### src/rtl/hazard_forward_unit_pkg.sv
// Shared definitions for the hazard/forwarding unit.
//   REG_AW_DEFAULT   default register address width
//   FWD_*            {control1, control2} encodings of the EX operand muxes
//   pipe_slot_t      in-flight instruction record at the default width
package hazard_forward_unit_pkg;

   localparam int REG_AW_DEFAULT = 6;

   // {c1,c2}: 00 regfile, 10 EX/MEM result, x1 MEM/WB result
   localparam logic [1:0] FWD_REGFILE = 2'b00;
   localparam logic [1:0] FWD_EXMEM   = 2'b10;
   localparam logic [1:0] FWD_MEMWB   = 2'b01;

   typedef struct packed {
      logic                      valid;
      logic [REG_AW_DEFAULT-1:0] rd;
      logic                      wr;
      logic                      load;
   } pipe_slot_t;

endpackage

### src/rtl/hazard_forward_unit_fwd_select.sv
// Forwarding select for one EX operand mux (purely combinational).
//   src, used          source register of the instruction in ID, and whether it is read
//   ex_live/rd/load    youngest in-flight producer (instruction currently in EX)
//   mem_live/rd        older in-flight producer (instruction currently in MEM)
//   sel                {control1, control2} to be registered for the next cycle
module fwd_select
   import hazard_forward_unit_pkg::*;
#(
   parameter int AW = REG_AW_DEFAULT
) (
   input  logic [AW-1:0] src,
   input  logic          used,
   input  logic          ex_live,
   input  logic [AW-1:0] ex_rd,
   input  logic          ex_load,
   input  logic          mem_live,
   input  logic [AW-1:0] mem_rd,
   output logic [1:0]    sel
);

   logic c1;
   logic c2;

   always_comb begin
      // A load in EX has no result yet on the EX/MEM path; that case is
      // handled by the stall, after which the load is seen from MEM.
      c1  = used & ex_live & (ex_rd == src) & ~ex_load;
      // The younger producer wins, so MEM only forwards when EX does not.
      c2  = used & mem_live & (mem_rd == src) & ~c1;
      sel = FWD_REGFILE;
      if (c1) begin
         sel = FWD_EXMEM;
      end else if (c2) begin
         sel = FWD_MEMWB;
      end
   end

endmodule

### src/rtl/hazard_forward_unit.sv
// Hazard detection and operand forwarding control between decode and EX.
// Tracks the destinations of the instructions in EX and MEM, stalls ID on a
// load-use hazard, and registers the operand mux selects so they are valid
// during the cycle the consuming instruction sits in EX.
//   clk, rst_n                      clock, asynchronous active-low reset
//   id_valid                        ID holds a real instruction
//   id_rs/id_rt, id_rs_used/rt_used source addresses and read enables
//   id_rd, id_wr_en, id_is_load     destination, write enable, load flag
//   flush                           squash the ID instruction
//   stall                           hold PC and IF/ID (combinational)
//   a_ctrl1/2, b_ctrl1/2            registered operand mux selects
//   stall_cnt                       saturating count of load-use stall cycles
module hazard_forward_unit
   import hazard_forward_unit_pkg::*;
#(
   parameter int REG_AW   = REG_AW_DEFAULT,
   parameter bit ZERO_REG = 1'b1,
   parameter int CNT_W    = 16
) (
   input  logic              clk,
   input  logic              rst_n,
   input  logic              id_valid,
   input  logic [REG_AW-1:0] id_rs,
   input  logic [REG_AW-1:0] id_rt,
   input  logic              id_rs_used,
   input  logic              id_rt_used,
   input  logic [REG_AW-1:0] id_rd,
   input  logic              id_wr_en,
   input  logic              id_is_load,
   input  logic              flush,
   output logic              stall,
   output logic              a_ctrl1,
   output logic              a_ctrl2,
   output logic              b_ctrl1,
   output logic              b_ctrl2,
   output logic [CNT_W-1:0]  stall_cnt
);

   // Same layout as pipe_slot_t, sized by this instance's REG_AW.
   typedef struct packed {
      logic              valid;
      logic [REG_AW-1:0] rd;
      logic              wr;
      logic              load;
   } slot_t;

   slot_t      ex_q;
   slot_t      mem_q;
   slot_t      ex_d;
   logic       ex_live;
   logic       mem_live;
   logic       hazard;
   logic       issue;
   logic [1:0] a_sel;
   logic [1:0] b_sel;
   logic [1:0] a_q;
   logic [1:0] b_q;

   // A slot only produces a forwardable value if it really writes a register
   // other than the hard-wired zero register.
   always_comb begin
      ex_live  = ex_q.valid  & ex_q.wr  & ~(ZERO_REG && (ex_q.rd  == '0));
      mem_live = mem_q.valid & mem_q.wr & ~(ZERO_REG && (mem_q.rd == '0));
   end

   always_comb begin
      hazard = ex_live & ex_q.load &
               ((id_rs_used & (id_rs == ex_q.rd)) | (id_rt_used & (id_rt == ex_q.rd)));
      // A flushed instruction never consumes anything, so it never stalls.
      stall  = id_valid & ~flush & hazard;
      issue  = id_valid & ~flush & ~stall;

      ex_d = '0;
      if (issue) begin
         ex_d.valid = 1'b1;
         ex_d.rd    = id_rd;
         ex_d.wr    = id_wr_en;
         ex_d.load  = id_is_load;
      end
   end

   fwd_select #(.AW(REG_AW)) u_sel_a (
      .src      (id_rs),
      .used     (id_rs_used),
      .ex_live  (ex_live),
      .ex_rd    (ex_q.rd),
      .ex_load  (ex_q.load),
      .mem_live (mem_live),
      .mem_rd   (mem_q.rd),
      .sel      (a_sel)
   );

   fwd_select #(.AW(REG_AW)) u_sel_b (
      .src      (id_rt),
      .used     (id_rt_used),
      .ex_live  (ex_live),
      .ex_rd    (ex_q.rd),
      .ex_load  (ex_q.load),
      .mem_live (mem_live),
      .mem_rd   (mem_q.rd),
      .sel      (b_sel)
   );

   // The selects are computed against the current EX/MEM slots; after this
   // edge the current EX instruction is the one whose result sits on EX/MEM
   // and the current MEM instruction sits on MEM/WB, matching the mux inputs.
   always_ff @(posedge clk or negedge rst_n) begin
      if (!rst_n) begin
         ex_q  <= '0;
         mem_q <= '0;
         a_q   <= FWD_REGFILE;
         b_q   <= FWD_REGFILE;
      end else begin
         mem_q <= ex_q;
         ex_q  <= ex_d;
         a_q   <= issue ? a_sel : FWD_REGFILE;
         b_q   <= issue ? b_sel : FWD_REGFILE;
      end
   end

   always_ff @(posedge clk or negedge rst_n) begin
      if (!rst_n) begin
         stall_cnt <= '0;
      end else if (stall && (stall_cnt != {CNT_W{1'b1}})) begin
         stall_cnt <= stall_cnt + 1'b1;
      end
   end

   assign a_ctrl1 = a_q[1];
   assign a_ctrl2 = a_q[0];
   assign b_ctrl1 = b_q[1];
   assign b_ctrl2 = b_q[0];

endmodule

### config.mk
export PLATFORM = asap7
export DESIGN_NAME = hazard_forward_unit
export DESIGN_NICKNAME = d
export VERILOG_FILES = /design/src/rtl/hazard_forward_unit_pkg.sv /design/src/rtl/hazard_forward_unit_fwd_select.sv /design/src/rtl/hazard_forward_unit.sv
export SDC_FILE = /design/constraint.sdc
export NUM_CORES = 1
export LEC_CHECK = 0
export BUFFER_PORTS_ARGS = -buffer_cell BUFx2_ASAP7_75t_R
export CAP_MARGIN = 25
export CORE_UTILIZATION = 50
export CORNER = TC
export DETAILED_ROUTE_END_ITERATION = 8
export GPL_ROUTABILITY_DRIVEN = 0
export PLACE_DENSITY = 0.77
export RECOVER_POWER = 100
export SYNTH_ARGS = -nofsm -noshare
export SYNTH_HDL_FRONTEND = slang
export SYNTH_HIERARCHICAL = 1
export SYNTH_MINIMUM_KEEP_SIZE = 0
export SYNTH_SLANG_ARGS = --single-unit
### constraint.sdc
# times in ps, capacitances in fF
create_clock -name clk -period 670 [get_ports clk]
set_input_delay 134 -clock clk [delete_from_list [all_inputs] [get_ports clk]]
set_output_delay 134 -clock clk [all_outputs]
set_load 0.5 [all_outputs]
==> flow_metrics.env, run 1 <==
export IMPL_setup_slack_ps=181.2
export IMPL_p_comb_share_pct=18.4
export IMPL_use_m3_pct=12.54
export IMPL_grt_pass1_vias=1911
export IMPL_core_area_um2=62.58
export IMPL_end_kind="output port"
export IMPL_cp_arrival_ps=355
export IMPL_synth_xor_area_share_pct=23.92
export IMPL_cts_root_buf="BUFx2"
export IMPL_grt_max_degree=38
export IMPL_n_fill_cell=344
export IMPL_die_area_um2=101.1
export IMPL_synth_comb_area_leader="XOR/XNOR gates"
export IMPL_worstReg2RegStart="stall_cnt[1]"
export IMPL_route_vias_total=1982
export IMPL_fmax_mhz=2046
export IMPL_track_usage_pct=6.558
export IMPL_start_kind="primary input"
export IMPL_hold_class="reg2reg"
export IMPL_die_x_um=10.05
export IMPL_grt_ovfl_total=0
export IMPL_drive_gt1_share_pct=36.27
export IMPL_hold_start="ex_q[1]"
export IMPL_fp_dieH_um=10.05
export IMPL_final_cell_mix="BUFx2 (51), INVx1 (44), DFFASRHQNx1 (37), TIEHIx1 (37), XOR2x2 (22)"
export IMPL_io_buffers=46
export IMPL_startpoint="id_rt[0]"
export IMPL_netlist_area_um2=32.43
export IMPL_syn_to_final_growth_pct=20.10
export IMPL_hold_buffers=0
export IMPL_slew_headroom_pct=50.44
export IMPL_drtAntennaViolNets=0
export IMPL_yosys_register_bits=37
export IMPL_final_common_cell="BUFx2"
export IMPL_clock_sinks=37
export IMPL_final_setup_tns_ps=0
export IMPL_leakagePower_uw=0.02823
export IMPL_start_util_pct=51.82
export IMPL_num_rows=29
export IMPL_synthAdderAreaFrac_pct=0
export IMPL_placed_cells_incl_taps=345
export IMPL_crit_path_max_fanout=17
export IMPL_syn_area_per_cell_um2=0.1544
export IMPL_clk_transition_reported_paths_ps=35
export IMPL_rsz0062_at_grt="no"
export IMPL_setup_violations=0
export IMPL_drt_iter0_markers=6
export IMPL_m4_usage_pct=2.245
export IMPL_min_period_ps=488.8
export IMPL_critPathRequiredTime_ps=536
export IMPL_routed_wl_um=519
export IMPL_wl_per_cell_um=1.470
export IMPL_fin_util_pct=62.23
export IMPL_cts_setup_buffers=0
export IMPL_max_cap_violations=0
export IMPL_placed_area_um2=38.59
export IMPL_sequentialPowerShare_pct=45.8
export IMPL_cts_resized=0
export IMPL_cts_max_path_buffers=2
export IMPL_clock_latency_ps=53
export IMPL_yosysSeqAreaShare_pct=43.26
export IMPL_clkPwrFrac_pct=35.8
export IMPL_switching_power_uw=31.97
export IMPL_powerDensity_mw_per_mm2=2652
export IMPL_netlist_instances=210
export IMPL_cts_tree="built"
export IMPL_cts_buffers=5
export IMPL_final_cell_area_um2=38.94
export IMPL_io_pins=47
export IMPL_pre_cts_ws_ps=182.7
export IMPL_power_share_switching_pct=30.95
export IMPL_grt_util_m2_pct=13.53
export IMPL_hpwl_um=433
export IMPL_busiest_layer="M2"
export IMPL_fin_nets=320
export IMPL_fin_worst_skew_ps=5.429
export IMPL_ir_worst_vdd_v=0.0007084
export IMPL_drc=0
export IMPL_yosys_area_share_simple_pct=23.61
export IMPL_finalCritPeriodShare_pct=72.95
export IMPL_drt_vias_per_instance=5.615
export IMPL_ys_warn_count=34
export IMPL_ys_types=28
export IMPL_hold_viol=0
export IMPL_critical_path_class="in2out"
export IMPL_drt_pass1_iter_count=3
export IMPL_grt_pass1_wl_um=824
export IMPL_cts_htree_levels=2
export IMPL_report_final_slew_viol_count=0
export IMPL_internal_power_uw=71.28
export IMPL_max_slew_worst_pin_slew_ps=158.6
export IMPL_diodes=0
export IMPL_synth_compound_area_share_pct=1.754
export IMPL_status="complete, no violations"
export IMPL_instances_no_fill=353
[flip-flops by register name, indices dropped and copies added, names as in the netlist]
register   flops
mem_q          8
stall_cnt     16
ex_q           9
a_q            2
b_q            2
[power by group through the flow]
stage | Combinational, µW | Clock, µW | Sequential (µW)
finish | 19.0 | 36.9 | 47.3
global route | 19.9 | 39.6 | 47.4
detailed placement | 19.2 | 0 | 49.0
floorplan | 13.3 | 0 | 48.8
global placement | 19.1 | 0 | 48.9
CTS | 19.3 | 37.8 | 47.3
[Yosys cell counts (all sizes together)]
library cell	number	share of area, %
TIEHI	1	0.13
NOR3	1	0.49
NAND3	1	0.49
NOR2	7	2.2
XNOR2	25	13
DFFASRHQN	37	43
XOR2	22	11
NAND2	6	1.6
AND5	6	4.3
OR5	2	0.72
AND3	13	3.6
OR3	3	0.81
AOI21	2	0.72
AND2	14	3.8
OR4	9	2.8
AOI22	1	0.45
BUF	5	1.4
AO21	1	0.27
OA21	1	0.31
OR2	2	0.54
INV	44	5.9
AND4	7	2.2
[layer usage]
metal	vias to the layer above	wire, µm
M7	-	0
M6	0	0
M5	0	42
M4	40	43
M3	122	243
M2	1049	189
M1	771	-
[path summary, 6_finish.rpt]
kind / to / slack [ps] / cells after the start
min: mem_q[1] / 50 / 1
min in group asynchronous: stall_cnt[13] / 101 / 1
max reg2reg: stall_cnt[11] / 302 / 6
max in group asynchronous: stall_cnt[1] / 532 / 1
min reg2reg: mem_q[1] / 50 / 1
max: stall / 181 / 6
[stage by stage]
stage                     power [µW]  hold WS, ps
after floorplan                62.08        53.26
after global routing           106.9        52.61
after CTS                      104.3        50.83
final                          103.3        49.69
after detailed placement       68.17        55.24
after global placement         68.04        54.54
[cell type report]
type / count / area (µm²) / area share (%)
clock buffers: 6 / 0.5686 / 1.460
clock inverters: 2 / 0.1458 / 0.3744
inverters: 44 / 1.925 / 4.942
multi-input cells: 123 / 15.62 / 40.10
flip-flops and latches: 37 / 14.03 / 36.02
well taps: 58 / 1.691 / 4.343
tie cells: 37 / 1.618 / 4.156
repair buffers: 46 / 3.353 / 8.611
[critical path, cell delays in order]
cell and delay (ps):
BUFx2 21, XOR2x2 34, AND5x1 43, AOI22x1 19
NOR3x1 63, BUFx2 38
[logic make-up after synthesis]
| kind of cell | Yosys count |
|---|---|
| AOI/OAI and AO/OA | 5 |
| xor gates and xnor gates | 47 |
| other | 1 |
| buffers and inverters | 49 |
| DFF | 37 |
| and+or+nand+nor | 71 |
Power figures use the tool's default switching activity.
==> run 2: changes to the inputs <==
--- a/config.mk
+++ b/config.mk
@@ -5,13 +5,14 @@
 export SDC_FILE = /design/constraint.sdc
 export NUM_CORES = 1
 export LEC_CHECK = 0
+export ABC_AREA = 1
 export BUFFER_PORTS_ARGS = -buffer_cell BUFx2_ASAP7_75t_R
 export CAP_MARGIN = 25
 export CORE_UTILIZATION = 50
 export CORNER = TC
 export DETAILED_ROUTE_END_ITERATION = 8
 export GPL_ROUTABILITY_DRIVEN = 0
-export PLACE_DENSITY = 0.77
+export PLACE_DENSITY = 0.76
 export RECOVER_POWER = 100
 export SYNTH_ARGS = -nofsm -noshare
 export SYNTH_HDL_FRONTEND = slang
==> constraint.sdc (replaced) <==
# times in ps, capacitances in fF
create_clock -name clk -period 470 [get_ports clk]
set_input_delay 94 -clock clk [delete_from_list [all_inputs] [get_ports clk]]
set_output_delay 94 -clock clk [all_outputs]
set_load 0.5 [all_outputs]
==> run 2 against run 1 <==
Net effect:
- first-iteration DRC count rose to 7.2 times the previous value
- via count is 29% higher
- die area up 20%
- non-clock buffer count increased by 3
- sequential share of layout area is 6.4 points lower
- clock power rose by 65%
- cell area grew 22%
- count of clock-buffer cells in the layout increased by 2
- wire length rose by 32%
- combinational power grew 69%
- hold slack got worse by 6.4 ps
- area after synthesis up 25%
- critical path type is now reg2out
- critical endpoint unchanged
==> flow_metrics.env, run 2 <==
export IMPL_worst_hold_path_endpoint="mem_q[8]"
export IMPL_hold_start="ex_q[8]"
export IMPL_start_kind="flip-flop"
export IMPL_worstReg2RegStart="stall_cnt[0]"
export IMPL_synth_compound_area_share_pct=10.57
export IMPL_yosysTopAreaCellShare_pct=34.59
export IMPL_clk_transition_reported_paths_ps=37
export IMPL_status="complete, no violations"
export IMPL_fin_nets=400
export IMPL_instances_no_fill=441
export IMPL_routed_wl_um=684
export IMPL_end_kind="output port"
export IMPL_largestRegisters="stall_cnt: 16 flops, ex_q: 9 flops, mem_q: 8 flops"
export IMPL_clock_sinks=37
export IMPL_drt_pass1_iter_count=3
export IMPL_cts_buffers=5
export IMPL_grt_max_degree=38
export IMPL_cp_common_cell="NOR2x1"
export IMPL_largest_register_ff_count=16
export IMPL_core_area_um2=79.87
export IMPL_hold_viol=0
export IMPL_ys_warn_count=34
export IMPL_critical_path_class="reg2out"
export IMPL_netlist_area_um2=40.55
export IMPL_critPathRequiredTime_ps=376
export IMPL_io_pins=47
export IMPL_slowest_delay_ps=78
export IMPL_drt_vias_per_instance=5.776
export IMPL_crit_family="buffers and inverters"
export IMPL_syn_area_per_cell_um2=0.1403
export IMPL_n_fill_cell=463
export IMPL_yosys_register_bits=37
export IMPL_hold_buffers=0
export IMPL_max_cap_violations=0
export IMPL_synthArstFlopShare_pct=100.0
export IMPL_die_area_um2=121.1
export IMPL_hpwl_um=552.6
export IMPL_final_cell_mix="INVx1 (55), BUFx2 (54), DFFASRHQNx1 (37), TIEHIx1 (37), NOR2x1 (36)"
export IMPL_ys_types=34
export IMPL_syn_to_final_growth_pct=16.83
export IMPL_cts_root_buf="BUFx2"
export IMPL_cts_resized=0
export IMPL_track_usage_pct=7.225
export IMPL_cts_setup_buffers=0
export IMPL_netlist_instances=289
export IMPL_path_buf_inv=3
export IMPL_hold_class="reg2reg"
export IMPL_rsz0062_at_grt="no"
export IMPL_cts_htree_levels=2
export IMPL_worst_path_max_delay_cell="DFFASRHQNx1"
export IMPL_synth_area_leaders="DFFASRHQNx1 (35%), XOR2x2 (10%), NOR2x1 (7.6%), NOR3x1 (5.9%), INVx1 (5.4%)"
export IMPL_max_slew_worst_pin_slew_ps=171.8
export IMPL_fin_worst_skew_ps=5.639
export IMPL_synth_comb_area_leader="simple AND/OR/NAND/NOR gates"
export IMPL_reg2reg_to="stall_cnt[2]"
export IMPL_ys_flop_type="DFFASRHQNx1"
export IMPL_finalCritPeriodShare_pct=88.45
export IMPL_holdPathStages=1
export IMPL_ir_worst_vdd_v=0.001092
export IMPL_yosysMostFrequentCell="INVx1"
export IMPL_grt_pass1_wl_um=1138
export IMPL_crit_path_max_fanout=16
export IMPL_synth_xor_area_share_pct=13.66
export IMPL_synth_common_cells="INVx1 (50), DFFASRHQNx1 (37), NOR2x1 (35)"
export IMPL_drc=0
export IMPL_report_final_slew_viol_count=0
export IMPL_cts_max_path_buffers=2
export IMPL_io_buffers=46
export IMPL_grt_ovfl_total=0
export IMPL_clock_latency_ps=53
export IMPL_drtAntennaViolNets=0
export IMPL_min_period_ps=415.7
export IMPL_r2r_setup_slack_ps=87
export IMPL_final_common_cell="INVx1"
export IMPL_post_synth_top_area_cell="DFFASRHQNx1"
export IMPL_num_rows=33
export IMPL_grt_pass1_vias=2437
export IMPL_diodes=0
export IMPL_final_setup_tns_ps=0
export IMPL_route_vias_total=2547
export IMPL_drive_gt1_share_pct=31.47
export IMPL_yosys_area_share_simple_pct=32.51
export IMPL_cts_tree="built"
export IMPL_yosysSeqAreaShare_pct=34.59
export IMPL_die_x_um=11.01
export IMPL_regMostFlops="stall_cnt"
export IMPL_crit_chain="INVx1, OAI22x1, NOR2x1, NAND2x1, NOR2x1, OAI21x1, INVx4, BUFx2"
export IMPL_reg2reg_depth=9
export IMPL_setup_violations=0
export IMPL_drt_iter0_markers=43
export IMPL_slew_headroom_pct=46.30
export IMPL_cp_arrival_ps=322
export IMPL_fp_dieH_um=11.01
export IMPL_fmax_mhz=2405
export IMPL_wl_per_cell_um=1.551
export IMPL_powerDensity_mw_per_mm2=3177
export IMPL_synthAdderAreaFrac_pct=0
export IMPL_placed_cells_incl_taps=433
export IMPL_start_util_pct=50.77
export IMPL_leakagePower_uw=0.03483
run 2: layout make-up:
cell class / instances / area, µm² / share of cell area, %
Multi-Input combinational cell: 186 / 22.76 / 48.05
Inverter: 58 / 2.610 / 5.509
Tap cell: 66 / 1.925 / 4.063
Timing Repair Buffer: 49 / 3.587 / 7.572
Sequential cell: 37 / 14.03 / 29.61
Clock buffer: 8 / 0.8456 / 1.785
Tie cell: 37 / 1.618 / 3.416
run 2: worst max-delay path by stage:
| stage | start | cells after the start | slack, ps | endpoint |
|---|---|---|---|---|
| floorplan | id_rs[2] | 7 | 112 | stall |
| global placement | id_rs[4] | 8 | 100 | stall |
| global route | ex_q[4] | 8 | 37 | stall |
| CTS | ex_q[4] | 8 | 64 | stall |
| finish | ex_q[4] | 8 | 54 | stall |
| detailed placement | id_rs[4] | 8 | 99 | stall |
run 2: cells by family after synthesis:
group | Yosys count
other cells | 1
compound gates | 35
buf+inv | 65
flops | 37
xor+xnor | 34
simple gates | 117
run 2: worst reg2reg max path, stage delays in order (launching register included):
cell and delay (ps):
DFFASRHQNx1 85, NOR2x2 24, NAND2x1 34, NOR3x1 47
NAND3x2 33, NOR2x1 21, NAND2x1 41, BUFx2 49
AOI21x1 16, NOR2x1 14
run 2: layer usage:
metal,track usage (%),vias up,routed length (µm)
M7,0,-,0
M6,0,0,0
M5,2.850,0,34
M4,1.355,40,44
M3,14.55,122,348
M2,16.48,1387,256
M1,-,998,-
run 2: per-stage QoR:
stage                     setup slack, ps  total power [µW]  utilization [%]  hold WS (ps)  area, µm²
after floorplan                     111.5             82.18                -         50.17      42.12
after global placement              99.94             91.28            58.69         50.98      46.87
final                               54.27             150.5            59.31         43.33      47.37
after detailed placement            99.00             91.53            58.69         51.46      46.87
after CTS                           63.84             151.6            59.75         44.90      47.72
after global routing                36.93             156.4            59.31         45.10      47.37
run 2: power by group:
part           leakage, µW  total (µW)  switching (µW)  internal (µW)
logic               0.0284        32.2            18.2           14.0
clock network      0.00102        61.0            30.3           30.7
registers          0.00539        57.2            1.68           55.5
==> run 3: changes to the inputs <==
--- a/config.mk
+++ b/config.mk
@@ -8,11 +8,11 @@
 export ABC_AREA = 1
 export BUFFER_PORTS_ARGS = -buffer_cell BUFx2_ASAP7_75t_R
 export CAP_MARGIN = 25
-export CORE_UTILIZATION = 50
+export CORE_UTILIZATION = 45
 export CORNER = TC
 export DETAILED_ROUTE_END_ITERATION = 8
 export GPL_ROUTABILITY_DRIVEN = 0
-export PLACE_DENSITY = 0.76
+export PLACE_DENSITY = 0.7
 export RECOVER_POWER = 100
 export SYNTH_ARGS = -nofsm -noshare
 export SYNTH_HDL_FRONTEND = slang
==> run 3 against run 2 <==
Net effect:
- sequential cell count did not move
- register-to-register slack got worse by 2 ps
- wire length fell by 1.0%
- hold slack improved by 4.1 ps
- final cell count rose by 0.45%
- combinational power barely moved
- setup slack got worse by 1.9 ps
- critical path depth did not move
- via count fell by 1.8%
- cell area rose by 0.12%
- clock skew rose by 0.20 ps
==> flow_metrics.env, run 3 (synthesis gave the netlist of run 2 again) <==
export IMPL_end_kind="output port"
export IMPL_hold_buffers=0
export IMPL_drt_iter0_markers=56
export IMPL_crit_path_max_fanout=16
export IMPL_clock_sinks=37
export IMPL_rsz0062_at_grt="no"
export IMPL_report_final_slew_viol_count=0
export IMPL_drt_pass1_iter_count=2
export IMPL_wl_per_cell_um=1.528
export IMPL_m4_wirelength_um=48
export IMPL_critical_path_class="reg2out"
export IMPL_die_x_um=11.49
export IMPL_worst_path_max_delay_cell="DFFASRHQNx1"
export IMPL_ir_worst_vdd_v=0.0009173
export IMPL_cts_buffers=5
export IMPL_drt_vias_per_instance=5.648
export IMPL_drtAntennaViolNets=0
export IMPL_fin_worst_skew_ps=5.835
export IMPL_powerDensity_mw_per_mm2=3164
export IMPL_n_fill_cell=503
export IMPL_die_area_um2=132.1
export IMPL_core_area_um2=86.75
export IMPL_m2Wirelength_um=272
export IMPL_regMostFlops="stall_cnt"
export IMPL_drive_gt1_share_pct=31.47
export IMPL_leakagePower_uw=0.03483
export IMPL_crit_chain="INVx1, OAI22x1, NOR2x1, NAND2x1, NOR2x1, OAI21x1, INVx4, BUFx2"
export IMPL_start_util_pct=46.74
export IMPL_cts_setup_buffers=0
export IMPL_slew_headroom_pct=47.72
export IMPL_cts_htree_levels=2
export IMPL_max_slew_worst_pin_slew_ps=167.3
export IMPL_start_kind="flip-flop"
export IMPL_cts_tree="built"
export IMPL_clock_latency_ps=54
export IMPL_fin_nets=400
export IMPL_fmax_mhz=2395
export IMPL_io_buffers=46
export IMPL_holdPathStages=1
export IMPL_hold_viol=0
export IMPL_largestRegisters="stall_cnt: 16 flops, ex_q: 9 flops, mem_q: 8 flops"
export IMPL_max_cap_violations=0
export IMPL_syn_to_final_growth_pct=16.97
export IMPL_final_setup_tns_ps=0
export IMPL_reg2reg_depth=9
export IMPL_hold_class="reg2reg"
export IMPL_setup_violations=0
export IMPL_clk_transition_reported_paths_ps=35
export IMPL_io_pins=47
export IMPL_finalCritPeriodShare_pct=88.85
export IMPL_cts_root_buf="BUFx2"
export IMPL_cp_arrival_ps=324
export IMPL_cts_resized=0
export IMPL_largest_register_ff_count=16
export IMPL_num_rows=34
export IMPL_slowest_delay_ps=78
export IMPL_grt_pass1_wl_um=1134
export IMPL_final_common_cell="INVx1"
export IMPL_drc=0
export IMPL_cp_common_cell="NOR2x1"
export IMPL_fp_dieH_um=11.49
export IMPL_diodes=0
export IMPL_hpwl_um=553
export IMPL_cts_max_path_buffers=2
export IMPL_grt_pass1_vias=2432
export IMPL_routed_wl_um=677
export IMPL_dr_wl_m3_um=327
export IMPL_grt_ovfl_total=0
export IMPL_track_usage_pct=6.653
export IMPL_grt_max_degree=38
export IMPL_status="complete, no violations"
export IMPL_route_vias_total=2502
export IMPL_fin_util_pct=54.67
export IMPL_final_cell_mix="INVx1 (55), BUFx2 (54), DFFASRHQNx1 (37), TIEHIx1 (37), NOR2x1 (36)"
export IMPL_min_period_ps=417.6
export IMPL_critPathRequiredTime_ps=376
[run 3: cell counts in the layout (fill, tap and decap cells not counted)]
Identical to the previous run, type by type.
[run 3: path summary, 6_finish.rpt]
check / startpoint / endpoint / slack, ps
min in group asynchronous: rst_n / ex_q[5] / 64
worst max-delay path: ex_q[4] / stall / 52
worst min-delay path: ex_q[1] / mem_q[1] / 47
worst min register to register: ex_q[1] / mem_q[1] / 47
worst max register to register: stall_cnt[0] / stall_cnt[1] / 85
max in group asynchronous: rst_n / b_q[0] / 366
[run 3: cell type report]
cell class | instances | area, µm² | area share, %
tap | 68 | 1.983 | 4.181
multi-input combinational | 186 | 22.76 | 47.99
tie | 37 | 1.618 | 3.412
inverter | 58 | 2.610 | 5.503
clock buffer | 8 | 0.8456 | 1.783
sequential | 37 | 14.03 | 29.57
timing repair buffer | 49 | 3.587 | 7.562
[run 3: report_power, final]
group / internal, µW / switching, µW / total (µW)
combinational: 14.0 / 18.1 / 32.1
clock: 30.6 / 30.1 / 60.7
sequential: 55.6 / 1.70 / 57.3
[run 3: metrics by stage]
| step | area, µm² | std cells | hold WS [ps] | setup WS [ps] | power [µW] |
|---|---|---|---|---|---|
| 2_1_floorplan | 42.12 | 325 | 50.17 | 111.5 | 82.18 |
| 3_3_place_gp | 46.93 | 435 | 51.32 | 96.13 | 91.32 |
| 3_5_place_dp | 46.93 | 435 | 52.56 | 94.64 | 91.53 |
| 4_1_cts | 47.78 | 443 | 48.50 | 59.57 | 151.6 |
| 5_1_grt | 47.43 | 443 | 47.32 | 35.84 | 156.1 |
| 6_report | 47.43 | 443 | 47.40 | 52.39 | 150.1 |
[run 3: layer usage]
metal / part of all wire (%) / up-vias / global-route usage, %
M7: 0 / - / 0
M6: 0 / 0 / 0
M5: 4.1 / 0 / 2.519
M4: 7.1 / 28 / 2.164
M3: 48 / 97 / 12.99
M2: 40 / 1380 / 14.99
M1: - / 997 / -
[run 3: critical path, delay by kind of cell (launching register included)]
kind | cells | cell delay (ps)
AOI/OAI and AO/OA | 2 | 47
buffers and inverters | 3 | 95
DFF | 1 | 78
and+or+nand+nor | 3 | 47
